`src/rtl/fetch.sv`:
```
// Instruction fetch stage: assembles one little-endian instruction from four
// byte-wide memory reads, then pulses ready towards decode and advances the PC.
module fetch #(
  parameter int unsigned            M_WIDTH    = 8,
  parameter int unsigned            ADDR_WIDTH = 8,
  parameter int unsigned            INST_WIDTH = 32,
  parameter logic [ADDR_WIDTH-1:0]  RESET_PC   = '0,
  parameter logic [INST_WIDTH-1:0]  RESET_INST = INST_WIDTH'(32'h0000_0013)
) (
  input  logic                  clk,
  input  logic                  rst,
  input  logic                  en,
  input  logic                  pc_load,
  input  logic [ADDR_WIDTH-1:0] pc_next,
  output logic                  mem_req,
  output logic [ADDR_WIDTH-1:0] mem_addr,
  input  logic [M_WIDTH-1:0]    mem_data,
  input  logic                  mem_ack,
  output logic [INST_WIDTH-1:0] inst,
  output logic [ADDR_WIDTH-1:0] pc,
  output logic                  busy,
  output logic                  ready
);

  localparam int unsigned BYTES    = INST_WIDTH / M_WIDTH;
  localparam int unsigned IDX_W    = (BYTES > 1) ? $clog2(BYTES) : 1;
  localparam int unsigned SHADOW_W = INST_WIDTH - M_WIDTH;
  localparam logic [IDX_W-1:0] LAST_IDX = IDX_W'(BYTES - 1);

  typedef enum logic [1:0] {IDLE, FETCH, DONE} state_t;

  state_t                state_q;
  state_t                state_d;
  logic [IDX_W-1:0]      idx_q;
  logic [SHADOW_W-1:0]   shadow_q;

  // State register
  always_ff @(posedge clk) begin
    if (rst) state_q <= IDLE;
    else     state_q <= state_d;
  end

  // Next-state logic; redirect wins over a fetch request in the same cycle
  always_comb begin
    state_d = state_q;
    case (state_q)
      IDLE:    if (!pc_load && en) state_d = FETCH;
      FETCH:   if (mem_ack && (idx_q == LAST_IDX)) state_d = DONE;
      DONE:    state_d = IDLE;
      default: state_d = IDLE;
    endcase
  end

  // Memory request decode
  always_comb begin
    mem_req  = 1'b0;
    mem_addr = '0;
    if (state_q == FETCH) begin
      mem_req  = 1'b1;
      mem_addr = pc + ADDR_WIDTH'(idx_q);
    end
  end

  // Datapath: byte assembly into the shadow buffer keeps inst stable mid-fetch
  always_ff @(posedge clk) begin
    if (rst) begin
      pc       <= RESET_PC;
      inst     <= RESET_INST;
      idx_q    <= '0;
      shadow_q <= '0;
      ready    <= 1'b0;
      busy     <= 1'b0;
    end else begin
      ready <= 1'b0;
      busy  <= (state_d != IDLE);
      case (state_q)
        IDLE: begin
          if (pc_load) pc    <= pc_next;
          else if (en) idx_q <= '0;
        end
        FETCH: begin
          if (mem_ack) begin
            if (idx_q == LAST_IDX) begin
              inst  <= {mem_data, shadow_q};
              ready <= 1'b1;
            end else begin
              shadow_q[int'(idx_q)*M_WIDTH +: M_WIDTH] <= mem_data;
              idx_q <= idx_q + IDX_W'(1);
            end
          end
        end
        DONE:    pc <= pc + ADDR_WIDTH'(BYTES);
        default: ;
      endcase
    end
  end

endmodule
```
`config.mk`:
```
export PLATFORM = asap7
export DESIGN_NAME = fetch
export DESIGN_NICKNAME = d
export VERILOG_FILES = /design/src/rtl/fetch.sv
export SDC_FILE = /design/constraint.sdc
export NUM_CORES = 1
export LEC_CHECK = 0
export ABC_AREA = 1
export BUFFER_PORTS_ARGS = -buffer_cell BUFx4_ASAP7_75t_R
export CAP_MARGIN = 5
export CORE_MARGIN = 1
export CORE_UTILIZATION = 45
export CORNER = TC
export CTS_CLUSTER_SIZE = 20
export DETAILED_ROUTE_END_ITERATION = 7
export GPL_TIMING_DRIVEN = 1
export HOLD_SLACK_MARGIN = 2.0
export PLACE_DENSITY = 0.68
export REMOVE_ABC_BUFFERS = 1
export SLEW_MARGIN = 40
export SYNTH_ARGS = -nofsm -noshare
export SYNTH_HDL_FRONTEND = slang
export SYNTH_SLANG_ARGS = --single-unit
export TNS_END_PERCENT = 20
```
`constraint.sdc`:
```
# times in ps, capacitances in fF
create_clock -name clk -period 310 [get_ports clk]
set_input_delay 15.5 -clock clk [delete_from_list [all_inputs] [get_ports clk]]
set_output_delay 15.5 -clock clk [all_outputs]
set_load 0.5 [all_outputs]
```
`asap7_excerpts/config.mk`:
```
# Excerpt of asap7/config.mk
# The design's config.mk overrides what is set with ?=.
export DONT_USE_CELLS          = *x1p*_ASAP7* *xp*_ASAP7*
export DONT_USE_CELLS          += SDF* ICG*
export PLACE_DENSITY ?= 0.60
export MIN_ROUTING_LAYER       ?= M2
export MIN_CLK_ROUTING_LAYER   ?= M4
export MAX_ROUTING_LAYER       ?= M7
```
`asap7_excerpts/tech.lef`:
```
# Excerpt of asap7/lef/asap7_tech_1x_201209.lef
LAYER M1
  TYPE ROUTING ;
  DIRECTION VERTICAL ;
  PITCH 0.036 ;
  WIDTH 0.018 ;
END M1
LAYER M2
  TYPE ROUTING ;
  DIRECTION HORIZONTAL ;
  WIDTH 0.018 ;
  PITCH 0.045 0.036 ;
END M2
LAYER M3
  TYPE ROUTING ;
  DIRECTION VERTICAL ;
  PITCH 0.036 ;
  WIDTH 0.018 ;
END M3
LAYER M4
  TYPE ROUTING ;
  DIRECTION HORIZONTAL ;
  PITCH 0.048 ;
  WIDTH 0.024 ;
END M4
LAYER M5
  TYPE ROUTING ;
  DIRECTION VERTICAL ;
  PITCH 0.048 ;
  WIDTH 0.024 ;
END M5
LAYER M6
  TYPE ROUTING ;
  DIRECTION HORIZONTAL ;
  PITCH 0.064 ;
  WIDTH 0.032 ;
END M6
LAYER M7
  TYPE ROUTING ;
  DIRECTION VERTICAL ;
  PITCH 0.064 ;
  WIDTH 0.032 ;
  TYPE ROUTING ;
  DIRECTION VERTICAL ;
END M7
# Excerpt of asap7/lef/asap7sc7p5t_28_R_1x_220121a.lef
SITE asap7sc7p5t
  CLASS CORE ;
  SIZE 0.054 BY 0.270 ;
END asap7sc7p5t
```
`asap7_excerpts/setRC.tcl`:
```
# Excerpt of asap7/setRC.tcl
# Resistance in kohm and capacitance in fF, per um of wire. Final timing uses extracted values instead.
set_layer_rc -layer M2 -resistance 4.62311E-02 -capacitance 1.84542E-01
set_layer_rc -layer M3 -resistance 3.63251E-02 -capacitance 1.53955E-01
set_layer_rc -layer M4 -resistance 2.03083E-02 -capacitance 1.89434E-01
set_layer_rc -layer M5 -resistance 1.93005E-02 -capacitance 1.71593E-01
set_layer_rc -layer M6 -resistance 1.18619E-02 -capacitance 1.76146E-01
set_layer_rc -layer M7 -resistance 1.25311E-02 -capacitance 1.47030E-01
set_wire_rc -signal -resistance 3.23151E-02 -capacitance 1.73323E-01
set_wire_rc -clock -resistance 5.13971E-02 -capacitance 1.44549E-01
```
`asap7_excerpts/cells.lib`:
```
/* Parts of the Liberty data used for synthesis and timing (excerpt, values as in the source).
   Cells: for some kinds of gate, the type with the most total area after synthesis (run 1). It also
   covers part of the worst setup path after layout (run 1). Some of that path's arcs have their
   delay table, with only the index points near the path's slews and loads. Where several tables fit
   an arc's edges, the slowest sets its delay; tables that set no delay on this path are left out.
   Further tables are examples, with their first few index points only. Units and nominal
   conditions, the same in each file, are given once. Other cells, attributes and tables are
   omitted. */
/* asap7/lib/NLDM/asap7sc7p5t_AO_RVT_TT_nldm_211120.lib.gz */
library (asap7sc7p5t_AO_RVT_TT_nldm_211120) {
  delay_model : table_lookup;
  capacitive_load_unit (1,ff);
  leakage_power_unit : "1pW";
  time_unit : "1ps";
  voltage_unit : "1V";
  input_threshold_pct_fall : 50;
  input_threshold_pct_rise : 50;
  nom_temperature : 25;
  nom_voltage : 0.7;
  output_threshold_pct_fall : 50;
  output_threshold_pct_rise : 50;
  slew_lower_threshold_pct_fall : 10;
  slew_lower_threshold_pct_rise : 10;
  slew_upper_threshold_pct_fall : 90;
  slew_upper_threshold_pct_rise : 90;
  operating_conditions (PVT_0P7V_25C) {
    process : 1;
    temperature : 25;
    voltage : 0.7;
  }
  power_lut_template (power_template_7x7_x1) {
    variable_1 : input_transition_time;
    variable_2 : total_output_net_capacitance;
  }
  cell (AOI21x1_ASAP7_75t_R) {
    area : 0.11664;
    leakage_power () {
      value : 126.959;
    }
    pin (Y) {
      direction : output;
      function : "(!A1 * !B) + (!A2 * !B)";
      internal_power () {
        related_pin : "B";
        when : "(!A1 * !A2)";
        rise_power (power_template_7x7_x1) {
          index_1 ("5, 10");
          index_2 ("0.36, 0.72");
          values ( \
            "0.253657, 0.257604", \
            "0.247912, 0.252821" \
          );
        }
      }
    }
    pin (A1) {
      direction : input;
      capacitance : 1.11252;
      rise_capacitance : 1.09883;
      fall_capacitance : 1.11252;
    }
    pin (A2) {
      direction : input;
      capacitance : 0.963289;
      rise_capacitance : 0.963289;
      fall_capacitance : 0.962465;
    }
    pin (B) {
      direction : input;
      capacitance : 1.13437;
      rise_capacitance : 1.13437;
      fall_capacitance : 1.1324;
    }
  }
}
/* asap7/lib/NLDM/asap7sc7p5t_INVBUF_RVT_TT_nldm_220122.lib.gz */
library (asap7sc7p5t_INVBUF_RVT_TT_nldm_211120) {
  lu_table_template (delay_template_7x7_x1) {
    variable_1 : input_net_transition;
    variable_2 : total_output_net_capacitance;
  }
  cell (BUFx4f_ASAP7_75t_R) {
    area : 0.11664;
    pin (Y) {
      direction : output;
      function : "A";
      timing () {
        related_pin : "A";
        timing_sense : positive_unate;
        timing_type : combinational;
        cell_rise (delay_template_7x7_x1) {
          index_1 ("10, 20");
          index_2 ("2.88, 5.76");
          values ( \
            "18.1406, 21.4667", \
            "21.4466, 24.7324" \
          );
        }
      }
    }
    pin (A) {
      direction : input;
      capacitance : 1.00419;
      rise_capacitance : 1.00419;
      fall_capacitance : 1.00375;
    }
  }
  cell (INVx1_ASAP7_75t_R) {
    area : 0.04374;
    leakage_power () {
      value : 51.1588;
    }
    pin (Y) {
      direction : output;
      function : "!A";
    }
    pin (A) {
      direction : input;
      capacitance : 0.619928;
      rise_capacitance : 0.619928;
      fall_capacitance : 0.619647;
    }
  }
  cell (INVx2_ASAP7_75t_R) {
    area : 0.05832;
    pin (Y) {
      direction : output;
      function : "!A";
      timing () {
        related_pin : "A";
        timing_sense : negative_unate;
        timing_type : combinational;
        cell_rise (delay_template_7x7_x1) {
          index_1 ("20, 40");
          index_2 ("1.44, 2.88, 5.76");
          values ( \
            "11.0707, 14.8192, 20.7805", \
            "14.8689, 20.0835, 27.8112" \
          );
        }
      }
    }
    pin (A) {
      direction : input;
      capacitance : 1.19281;
      rise_capacitance : 1.19281;
      fall_capacitance : 1.19161;
    }
  }
}
/* asap7/lib/NLDM/asap7sc7p5t_SEQ_RVT_TT_nldm_220123.lib */
library (asap7sc7p5t_SEQ_RVT_TT_nldm_220123) {
  lu_table_template (delay_template_7x7) {
    variable_1 : input_net_transition;
    variable_2 : total_output_net_capacitance;
  }
  power_lut_template (passive_power_template_7x1) {
    variable_1 : input_transition_time;
  }
  cell (DFFHQNx1_ASAP7_75t_R) {
    area : 0.2916;
    leakage_power () {
      value : 229.737;
    }
    pin (QN) {
      direction : output;
      function : "IQN";
      timing () {
        related_pin : "CLK";
        timing_sense : non_unate;
        timing_type : rising_edge;
        cell_fall (delay_template_7x7) {
          index_1 ("20, 40, 80");
          index_2 ("1.44, 2.88, 5.76");
          values ( \
            "55.6394, 63.9543, 76.3841", \
            "61.2689, 69.5821, 82.014", \
            "69.0054, 77.3232, 89.7627" \
          );
        }
      }
    }
    pin (CLK) {
      direction : input;
      capacitance : 0.474736;
      rise_capacitance : 0.474467;
      fall_capacitance : 0.474736;
      internal_power () {
        when : "(!D * !QN)";
        fall_power (passive_power_template_7x1) {
          index_1 ("5, 10");
          values ( \
            "0.573837, 0.570405" \
          );
        }
      }
    }
    pin (D) {
      direction : input;
      capacitance : 0.558822;
      rise_capacitance : 0.558822;
      fall_capacitance : 0.555706;
    }
    ff (IQN,IQNN) {
      clocked_on : "CLK";
      next_state : "!D";
    }
  }
}
/* asap7/lib/NLDM/asap7sc7p5t_SIMPLE_RVT_TT_nldm_211120.lib.gz */
library (asap7sc7p5t_SIMPLE_RVT_TT_nldm_211120) {
  lu_table_template (delay_template_7x7_x1) {
    variable_1 : input_net_transition;
    variable_2 : total_output_net_capacitance;
  }
  cell (AND3x1_ASAP7_75t_R) {
    area : 0.08748;
    pin (Y) {
      direction : output;
      function : "(A * B * C)";
      timing () {
        related_pin : "C";
        timing_sense : positive_unate;
        timing_type : combinational;
        cell_rise (delay_template_7x7_x1) {
          index_1 ("20, 40");
          index_2 ("0.72, 1.44");
          values ( \
            "26.0358, 29.7683", \
            "28.9377, 32.7618" \
          );
        }
      }
    }
    pin (A) {
      direction : input;
      capacitance : 0.589755;
      rise_capacitance : 0.589102;
      fall_capacitance : 0.589755;
    }
    pin (B) {
      direction : input;
      capacitance : 0.553015;
      rise_capacitance : 0.553015;
      fall_capacitance : 0.541101;
    }
    pin (C) {
      direction : input;
      capacitance : 0.55229;
      rise_capacitance : 0.55229;
      fall_capacitance : 0.539277;
    }
  }
  cell (FAx1_ASAP7_75t_R) {
    area : 0.20412;
    pin (CON) {
      direction : output;
      function : "(!A * !B) + (!A * !CI) + (!B * !CI)";
      timing () {
        related_pin : "CI";
        timing_sense : negative_unate;
        timing_type : combinational;
        when : "(!A * B)";
        cell_rise (delay_template_7x7_x1) {
          index_1 ("10, 20");
          index_2 ("0.72, 1.44, 2.88");
          values ( \
            "20.0723, 25.8776, 37.3081", \
            "23.0903, 28.9828, 40.3977" \
          );
        }
      }
    }
    pin (SN) {
      direction : output;
      function : "(A * B * !CI) + (A * !B * CI) + (!A * B * CI) + (!A * !B * !CI)";
    }
    pin (A) {
      direction : input;
      capacitance : 1.82696;
      rise_capacitance : 1.82329;
      fall_capacitance : 1.82696;
    }
    pin (B) {
      direction : input;
      capacitance : 1.99671;
      rise_capacitance : 1.99586;
      fall_capacitance : 1.99671;
    }
    pin (CI) {
      direction : input;
      capacitance : 1.49446;
      rise_capacitance : 1.4923;
      fall_capacitance : 1.49446;
    }
  }
  cell (NAND2x1_ASAP7_75t_R) {
    area : 0.08748;
    pin (Y) {
      direction : output;
      function : "(!A) + (!B)";
      timing () {
        related_pin : "B";
        timing_sense : negative_unate;
        timing_type : combinational;
        cell_rise (delay_template_7x7_x1) {
          index_1 ("10, 20");
          index_2 ("0.72, 1.44");
          values ( \
            "10.162, 13.1686", \
            "13.3084, 16.7799" \
          );
        }
      }
    }
    pin (A) {
      direction : input;
      capacitance : 0.990183;
      rise_capacitance : 0.990183;
      fall_capacitance : 0.953971;
    }
    pin (B) {
      direction : input;
      capacitance : 0.990331;
      rise_capacitance : 0.988843;
      fall_capacitance : 0.990331;
    }
  }
  cell (NAND2x2_ASAP7_75t_R) {
    area : 0.1458;
    pin (Y) {
      direction : output;
      function : "(!A) + (!B)";
      timing () {
        related_pin : "A";
        timing_sense : negative_unate;
        timing_type : combinational;
        cell_fall (delay_template_7x7_x1) {
          index_1 ("20, 40, 80");
          index_2 ("1.44, 2.88");
          values ( \
            "10.524, 13.0343", \
            "13.0704, 16.1821", \
            "16.0607, 20.2998" \
          );
        }
      }
    }
    pin (A) {
      direction : input;
      capacitance : 1.92205;
      rise_capacitance : 1.92205;
      fall_capacitance : 1.84754;
    }
    pin (B) {
      direction : input;
      capacitance : 2.03952;
      rise_capacitance : 2.03814;
      fall_capacitance : 2.03952;
    }
  }
}
```
**Word-level counts from Yosys, hierarchy flattened**

Cells that the tools add are included.

- Word-level logic and storage cells: 50
- Output and inout port bits: 51
- Register bits: 70
- Bits in latches: 0
- Input bits: 21
- Bits in writable memories: 0
- ROM bits: 0
- Memories kept: 0

- Add/subtract/negate cells: 4
- Shifts and indexed selects: 2
- Div/mod/pow operators: 0
- Bitwise operators: 3
- Magnitude comparators: 0
- Multiplexer cells: 14
- Multiply operators: 0
- Eq/ne operators: 8
- Reduce and logical (&&, ||, !) cells: 12

Operators by type and width:

| operator | number |
|---|---|
| 5-bit negator with 34-bit output | 1 |
| 8-bit by 34-bit variable shift with 24-bit output, first input constant | 1 |
| 8-bit by 34-bit variable part select with 24-bit output | 1 |
| 24-bit bitwise mux | 1 |
| 8-bit two-way mux | 2 |
| 8-bit one-hot mux with 2 select lines | 1 |
| 2-bit two-way mux | 6 |
| 2-bit != test, second input constant | 5 |
| 8-bit by 2-bit adder with 8-bit output | 1 |
| 8-bit by 3-bit adder with 8-bit output, second input constant | 1 |
| 2-bit one-hot mux with 2 select lines | 2 |
| 3-bit AND reduction | 2 |
| 2-bit nonzero test | 3 |
| 5-bit AND reduction | 1 |
| 2-bit == test, second input constant | 2 |
| 1-bit NOT | 3 |
| 3-bit OR reduction | 1 |
| 2-bit by 1-bit adder with 2-bit output, second input constant | 1 |
| 2-bit by 1-bit == test with 1-bit output, second input constant | 1 |
| 1-bit logical AND | 2 |
| 2-bit zero test | 1 |
| 1-bit two-way mux | 2 |
| 2-bit AND reduction | 1 |
| 1-bit zero test | 1 |

**Depth between registers and ports, before layout**

Gate-level depths: netlist (run 1).

- Depth in word-level cells: 5
- Mapped depth: 8
- Depth with buffers taken out: 7

**Least setup slack after synthesis (run 1)**

No wires, ideal clock.

- Path type: reg2out
- Start point: register idx_q[0]
- End point: output mem_addr[6]
- Stages on the path, launching flop included: 8
- Slack: 40.9 ps
- Arrival time: 253.6 ps
- Buffers on the path: 0
- Data required time: 294.5 ps
- Path through: DFFHQNx1 INVx1 NAND2x1 FAx1 INVx1 NOR2x1 NOR2x1 OA21x2

- Cells in the longest elaborated chain, start to end: 2

RTL lines:

| what | RTL line | text |
|---|---|---|
| from (decl) | 34 | `logic [IDX_W-1:0] idx_q;` |
| from (signal assigned) | 88 | `idx_q <= idx_q + IDX_W'(1);` |
| 8-bit by 2-bit adder with 8-bit output | 60 | `mem_addr = pc + ADDR_WIDTH'(idx_q);` |
| 8-bit two-way mux | 58 | `if (state_q == FETCH) begin` |
| to (decl) | 16 | `output logic [ADDR_WIDTH-1:0] mem_addr,` |

Every way passes these cells.

**Worst setup path after layout (run 1)**

- Start point: register idx_q[0]
- End point: output mem_addr[2]

The elaborated chain is that of the path after synthesis.

**The excerpt's cells in the synthesized netlist (run 1)**

Cells by type:

| cell type | number | area of all instances (µm²) |
|---|---|---|
| DFFHQNx1 | 70 | 20.412 |
| AOI21x1 | 62 | 7.232 |
| INVx1 | 67 | 2.931 |
| NAND2x1 | 20 | 1.750 |
| AND3x1 | 7 | 0.612 |
| FAx1 | 1 | 0.204 |
| NAND2x2 | 1 | 0.146 |
| INVx2 | 1 | 0.058 |
| types not in the excerpt (16) | 157 | 14.872 |
| all cells | 386 | 48.216 |

**Cell delays on the worst setup path of the routed design (run 1)**

Loads are pin plus wire capacitance. Wire resistance can move a delay away from a plain table lookup.

- Path type: reg2out
- Clock arrival at the launching flip-flop: 64.8 ps

Arc by arc:

| cell type | pins | edge in and out | wire delay to the input (ps) | slew at the input (ps) | load capacitance (fF) | arc delay (ps) | arrival at the output (ps) |
|---|---|---|---|---|---|---|---|
| DFFHQNx1 | CLK->QN | rise->fall | 0.0 | 36.9 | 2.01 | 63.6 | 128.4 |
| INVx2 | A->Y | fall->rise | 0.2 | 29.7 | 2.87 | 17.2 | 145.8 |
| NAND2x2 | A->Y | rise->fall | 0.3 | 20.1 | 2.25 | 11.9 | 158.0 |
| FAx1 | CI->CON | fall->rise | 0.1 | 13.5 | 2.73 | 37.1 | 195.3 |
| INVx1 | A->Y | rise->fall | 0.3 | 67.7 | 1.72 | 23.5 | 219.1 |
| BUFx3 | A->Y | fall->fall | 0.1 | 27.1 | 3.32 | 27.0 | 246.1 |
| NAND2x1 | B->Y | fall->rise | 0.2 | 12.8 | 0.87 | 11.7 | 258.0 |
| AND3x1 | C->Y | rise->rise | 0.1 | 22.0 | 1.17 | 28.6 | 286.7 |
| BUFx4f | A->Y | rise->rise | 0.1 | 17.0 | 0.70 | 18.0 | 304.8 |

- Arrival time: 304.9 ps
- Data required time: 294.5 ps
- Slack: -10.4 ps

==> results.sh, run 1 <==
export IMPL_crit_path_start_kind="flip-flop"
export IMPL_relSlewSlack_pct=56.50
export IMPL_seq_area_um2=20.44
export IMPL_r2r_start="idx_q[1]"
export IMPL_dieArea_um2=152.5
export IMPL_gr_total_overflow=0
export IMPL_grt_use_m2_pct=17.46
export IMPL_swShare_pct=27.25
export IMPL_fin_ws_ps=-10.40
export IMPL_placed_cell_area_um2=57.02
export IMPL_synthSimpleGateAreaFrac_pct=17.02
export IMPL_antennaDiodeCount=0
export IMPL_ys_warn_count=1
export IMPL_post_route_min_period_ps=320.4
export IMPL_die_x_um=12.35
export IMPL_holdWs_ps=5.917
export IMPL_synth_compound_area_share_pct=30.39
export IMPL_cts_sinks=70
export IMPL_powerDensity_nw_per_um2=8599
export IMPL_drtIter0Drc=101
export IMPL_grt_max_degree=34
export IMPL_pwr_share_comb_pct=12.9
export IMPL_cts_clk_slew_worst_paths_ps=37
export IMPL_ys_ff_latch=70
export IMPL_clock_skew_ps=5.832
export IMPL_gr_usage_m4_pct=2.910
export IMPL_cp_max_fo=3
export IMPL_slew_viol_final=0
export IMPL_peakVddDrop_mv=2.923
export IMPL_worstMarginPinSlew_ps=139.2
export IMPL_dp_hpwl_um=663.3
export IMPL_clkLatencyLatePin_ps=66
export IMPL_netlist_area_um2=48.22
export IMPL_hold_start="pc_load"
export IMPL_hold_path_end="pc[3]"
export IMPL_yosys_cell_types_count=24
export IMPL_grt_pass1_wl_um=1578
export IMPL_num_rows=38
export IMPL_p_clk_share_pct=35.4
export IMPL_p_total_w=0.0005317
export IMPL_place_inst=523
export IMPL_final_cell_mix="DFFHQNx1, BUFx4, INVx1"
export IMPL_initial_core_util_pct=45.56
export IMPL_syn_to_final_growth_pct=28.24
export IMPL_syn_area_per_cell_um2=0.1249
export IMPL_synthCells=386
export IMPL_cts_max_path_buffers=2
export IMPL_dpl_worst_slack_ps=20.75
export IMPL_clockRootBuffer="BUFx2"
export IMPL_synth_fa_ha_area_share_pct=0.4233
export IMPL_grt_setup_unrepaired="yes"
export IMPL_final_area_um2=61.83
export IMPL_p_int_w=0.0003867
export IMPL_violations="negative setup slack"
export IMPL_yosysSeqAreaShare_pct=42.33
export IMPL_final_hold_viol_count=0
export IMPL_synth_xor_area_share_pct=0
export IMPL_port_buffers=71
export IMPL_arrival_ps=305
export IMPL_final_nets=515
export IMPL_numCtsBuffers=9
export IMPL_die_h_um=12.35
export IMPL_criticalPathCategory="reg -> out"
export IMPL_ff2ff_setup_slack_ps=10
export IMPL_drive_above_1_share_pct=30.92
export IMPL_fill_cells=556
export IMPL_status="complete, but fails checks"
export IMPL_ant_nets=0
export IMPL_hold_depth=5
export IMPL_reg2reg_depth=7
export IMPL_stdcell_count=574
export IMPL_p_switching_w=0.0001449
export IMPL_grt_use_m3_pct=15.69
export IMPL_vias=3526
export IMPL_core_area_um2=105.8
export IMPL_synth_comb_area_leader="compound AO/OA/AOI/OAI gates"
export IMPL_drc=0
export IMPL_viasPerCell=6.143
export IMPL_end_kind="output pin"
export IMPL_routed_wirelength_um=937
export IMPL_fmaxAchievable_ghz=3.121
export IMPL_r2r_end="inst[5]"
export IMPL_gp_congestion=0.5374
export IMPL_cts_tree="built"
export IMPL_min_period_over_period_pct=103.4
export IMPL_grt_pass1_vias=3575
export IMPL_drv_cap=0
export IMPL_top_usage_layer="M2"
export IMPL_startpoint="idx_q[0]"
export IMPL_h_tree_depth=3
export IMPL_grt_util_all_layers_pct=7.948
export IMPL_multi_input_area_um2=23.18
export IMPL_setup_viol=5
export IMPL_worstHoldPathType="in -> reg"
export IMPL_wl_per_cell_um=1.632
export IMPL_seqPwrFrac_pct=51.7
export IMPL_first_pass_iters=3
export IMPL_required_ps=295
export IMPL_io_pins=72
export IMPL_p_leak_nw=59.82
## layer usage
metal	share of wire (%)	routed length [um]
M7	0	0
M6	0	0
M5	3.7	35
M4	8.0	75
M3	48	446
M2	41	380
## Yosys cell counts
| cell | count | share of area [%] |
|---|---|---|
| DFFHQNx1 | 70 | 42 |
| INVx1 | 67 | 6.1 |
| AOI21x1 | 62 | 15 |
| AO21x1 | 61 | 11 |
| OR3x1 | 29 | 5.3 |
| NAND2x1 | 20 | 3.6 |
| NOR2x1 | 17 | 3.1 |
| BUFx2 | 13 | 2.0 |
| OA21x2 | 9 | 1.9 |
| AND3x1 | 7 | 1.3 |
| NAND3x1 | 7 | 2.3 |
| OAI21x1 | 7 | 1.7 |
| BUFx6f | 3 | 0.91 |
| BUFx3 | 2 | 0.36 |
| NOR2x2 | 2 | 0.60 |
| OR2x2 | 2 | 0.36 |
| AND2x2 | 1 | 0.18 |
| AOI221x1 | 1 | 0.42 |
| BUFx5 | 1 | 0.24 |
| FAx1 | 1 | 0.42 |
| INVx2 | 1 | 0.12 |
| INVx3 | 1 | 0.15 |
| NAND2x2 | 1 | 0.30 |
| OAI22x1 | 1 | 0.30 |
## final cells by class
cell class | instances | share of cell area [%]
Clock buffer | 11 | 2.099
Clock inverter | 5 | 1.037
Inverter | 69 | 4.999
Multi-Input combinational cell | 228 | 37.49
Sequential cell | 70 | 33.06
Tap cell | 76 | 3.584
Timing Repair Buffer | 115 | 17.73
## power by group through the flow
stage	clock, W	sequential, W	combinational [W]
final	0.000188	0.000275	0.0000688
after global routing	0.000198	0.000275	0.0000723
after CTS	0.000190	0.000275	0.0000683
after detailed placement	0	0.000287	0.0000614
after global placement	0	0.000287	0.0000612
after floorplan	0	0.000287	0.0000368
## cell families after synthesis
| kind of cell | Yosys count |
|---|---|
| simple gates | 86 |
| flops | 70 |
| buf+inv | 88 |
| fa+ha+maj | 1 |
| compound gates | 141 |
## what timing repair did
action,4_1_cts,5_1_grt
pin swaps,2,1
setup endpoints to repair,7,6
resized for setup,7,2
endpoints found under the hold margin,51,2
setup buffers,4,3
hold buffers,26,2
## worst max path at each step
stage / endpoint / slack [ps] / cells past startpoint
detailed placement: mem_addr[6] / 21 / 8
CTS: mem_addr[2] / -19 / 8
finish: mem_addr[2] / -10 / 8
global route: mem_addr[2] / -30 / 8
global placement: mem_addr[6] / 26 / 8
floorplan: inst[10] / -96 / 6
## state kept, by name, summed over array words and instances (netlist names)
signal,cells
ready,1
state_q,2
inst,32
pc,8
idx_q,2
shadow_q,24
busy,1
## critical path: stages, from the launching register on
cell	delay [ps]
DFFHQNx1	64
INVx2	17
NAND2x2	12
FAx1	37
INVx1	24
BUFx3	27
NAND2x1	12
AND3x1	29
BUFx4f	18
## metrics by stage
step	TNS [ps]	utilization (%)
floorplan	-2789	-
global placement	0	53.89
detailed placement	0	53.89
CTS	-72.30	57.98
global route	-128.1	58.43
finish	-24.25	58.43
Note: power is estimated with default switching activity, not from simulation.
==> run 2: changes to the inputs <==
--- a/config.mk
+++ b/config.mk
@@ -9,13 +9,13 @@
 export BUFFER_PORTS_ARGS = -buffer_cell BUFx4_ASAP7_75t_R
 export CAP_MARGIN = 5
 export CORE_MARGIN = 1
-export CORE_UTILIZATION = 45
+export CORE_UTILIZATION = 55
 export CORNER = TC
 export CTS_CLUSTER_SIZE = 20
 export DETAILED_ROUTE_END_ITERATION = 7
 export GPL_TIMING_DRIVEN = 1
 export HOLD_SLACK_MARGIN = 2.0
-export PLACE_DENSITY = 0.68
+export PLACE_DENSITY_LB_ADDON = 0.2
 export REMOVE_ABC_BUFFERS = 1
 export SLEW_MARGIN = 40
 export SYNTH_ARGS = -nofsm -noshare
==> run 2 against run 1 <==
  * The flow still finishes with violations (negative setup slack)
  * First-iteration DRC count shrank 5.0%
  * Combinational power is essentially flat
  * Via count grew 0.82%
  * Maximum frequency shrank 0.99%
  * Critical endpoint is now mem_addr[7]
  * Die area shrank 15%
  * Wire length shrank 3.4%
  * Final cell count shrank 2.1%
==> results.sh, run 2 (synthesis gave the netlist of run 1 again) <==
export IMPL_final_nets=512
export IMPL_hold_start="pc_next[5]"
export IMPL_fin_ws_ps=-13.59
export IMPL_core_area_um2=85.26
export IMPL_peakVddDrop_mv=3.124
export IMPL_setup_viol=5
export IMPL_cts_clk_slew_worst_paths_ps=37
export IMPL_port_buffers=71
export IMPL_vias=3555
export IMPL_slew_viol_final=0
export IMPL_gp_congestion=0.5239
export IMPL_wl_per_cell_um=1.610
export IMPL_post_route_min_period_ps=323.6
export IMPL_final_cell_mix="DFFHQNx1, BUFx4, INVx1"
export IMPL_dpl_worst_slack_ps=18.39
export IMPL_crit_path_start_kind="flip-flop"
export IMPL_violations="negative setup slack"
export IMPL_clkLatencyLatePin_ps=64
export IMPL_cp_max_fo=5
export IMPL_worstHoldPathType="in -> reg"
export IMPL_grt_max_degree=34
export IMPL_arrival_ps=308
export IMPL_numCtsBuffers=9
export IMPL_grt_util_all_layers_pct=9.119
export IMPL_dp_hpwl_um=646.4
export IMPL_initial_core_util_pct=56.55
export IMPL_grt_pass1_wl_um=1516
export IMPL_p_leak_nw=60.04
export IMPL_grt_use_m3_pct=18.01
export IMPL_critPathBufInv=1
export IMPL_cts_sinks=70
export IMPL_drv_cap=0
export IMPL_end_kind="output pin"
export IMPL_gr_usage_m4_pct=2.811
export IMPL_top_regs="inst x32, shadow_q x24, pc x8"
export IMPL_status="complete, but fails checks"
export IMPL_placed_cell_area_um2=56.59
export IMPL_grt_use_m2_pct=19.71
export IMPL_die_x_um=11.36
export IMPL_setup_tns_ps=-48.89
export IMPL_num_rows=34
export IMPL_final_area_um2=61.40
export IMPL_routed_wirelength_um=905
export IMPL_io_pins=72
export IMPL_p_clk_share_pct=38.3
export IMPL_powerDensity_nw_per_um2=9075
export IMPL_grt_pass1_vias=3475
export IMPL_seqPwrFrac_pct=49.3
export IMPL_top_register="inst"
export IMPL_h_tree_depth=3
export IMPL_grt_setup_unrepaired="yes"
export IMPL_min_period_over_period_pct=104.4
export IMPL_fin_util_pct=72.01
export IMPL_relSlewSlack_pct=57.66
export IMPL_dieArea_um2=129.1
export IMPL_criticalPathCategory="reg -> out"
export IMPL_largest_reg_flops=32
export IMPL_swShare_pct=24.73
export IMPL_drive_above_1_share_pct=30.16
export IMPL_pwr_share_comb_pct=12.3
export IMPL_critPathTopFamily="simple AND/OR/NAND/NOR gates"
export IMPL_clock_skew_ps=6.022
export IMPL_cts_tree="built"
export IMPL_final_hold_viol_count=0
export IMPL_crit_slowest_cell="DFFHQNx1"
export IMPL_r2r_start="state_q[0]"
export IMPL_path_cells="NOR2x1 > NAND3x1 > NOR2x1 > OAI21x1 > AOI21x1 > BUFx4"
export IMPL_drc=0
export IMPL_ant_nets=0
export IMPL_antennaDiodeCount=0
export IMPL_startpoint="pc[2]"
export IMPL_gr_total_overflow=0
export IMPL_clockRootBuffer="BUFx2"
export IMPL_viasPerCell=6.326
export IMPL_fmaxAchievable_ghz=3.090
export IMPL_die_h_um=11.36
export IMPL_p_switching_w=0.0001378
export IMPL_worstMarginPinSlew_ps=135.5
export IMPL_max_stage_delay_ps=80
export IMPL_first_pass_iters=2
export IMPL_syn_to_final_growth_pct=27.34
export IMPL_crit_top_cell="NOR2x1"
export IMPL_cts_max_path_buffers=2
export IMPL_p_int_w=0.0004194
export IMPL_top_usage_layer="M2"
export IMPL_drtIter0Drc=96
export IMPL_required_ps=295
export IMPL_final_common_cell="DFFHQNx1"
[run 2: changes by cell type in the layout (fill, tap and decap cells not counted)]
cell | previous run | this run
CKINVDCx5p33 | 1 | 0
BUFx2 | 37 | 33
INVx5 | 1 | 0
INVx6 | 0 | 1
DFFHQNx2 | 2 | 1
BUFx6f | 4 | 3
BUFx3 | 12 | 15
INVx3 | 4 | 2
DFFHQNx1 | 68 | 69
BUFx24 | 1 | 2
[run 2: cell type report]
class	instances	area (um2)
repair buffers	112	10.67
flip-flops and latches	70	20.43
inverters	69	3.091
multi-input cells	228	23.18
well taps	68	1.983
clock inverters	2	0.1895
fillers	447	23.87
clock buffers	13	1.852
[run 2: per-layer routing]
layer	wire [um]	vias up
M1	-	1465
M2	334	1847
M3	440	192
M4	81	51
M5	49	0
M6	0	0
M7	0	-
[run 2: final timing paths]
path                  endpoint  slack [ps]  cells after the start
hold / removal           pc[5]           6                      5
setup reg to reg  shadow_q[21]          16                      7
hold reg to reg       inst[18]          51                      1
setup / recovery   mem_addr[7]         -14                      6
[run 2: tightest hold or removal path: cells and delay by family]
family	cells	cell delay (ps)
compound gates	2	28
buf+inv	3	46
[run 2: per-stage QoR]
| step | power [W] | hold WS [ps] | cells |
|---|---|---|---|
| final | 0.0005572 | 6.053 | 562 |
| after detailed placement | 0.0003481 | 50.69 | 514 |
| after floorplan | 0.0003234 | 10.21 | 367 |
| after global routing | 0.0005692 | 2.048 | 562 |
| after global placement | 0.0003477 | 50.72 | 514 |
| after CTS | 0.0005570 | 3.024 | 555 |
[run 2: power groups by stage]
stage / registers [W] / logic [W] / clock network [W]
2_1_floorplan: 0.000287 / 0.0000368 / 0
3_3_place_gp: 0.000287 / 0.0000609 / 0
3_5_place_dp: 0.000287 / 0.0000612 / 0
4_1_cts: 0.000275 / 0.0000674 / 0.000215
5_1_grt: 0.000275 / 0.0000718 / 0.000222
6_report: 0.000275 / 0.0000687 / 0.000214
[run 2: what timing repair did]
item	in CTS	in global routing
setup buffers	4	5
pin swaps	3	2
hold buffers	22	2
setup endpoints to repair	6	6
resized for setup	8	1
hold endpoints to repair	44	5
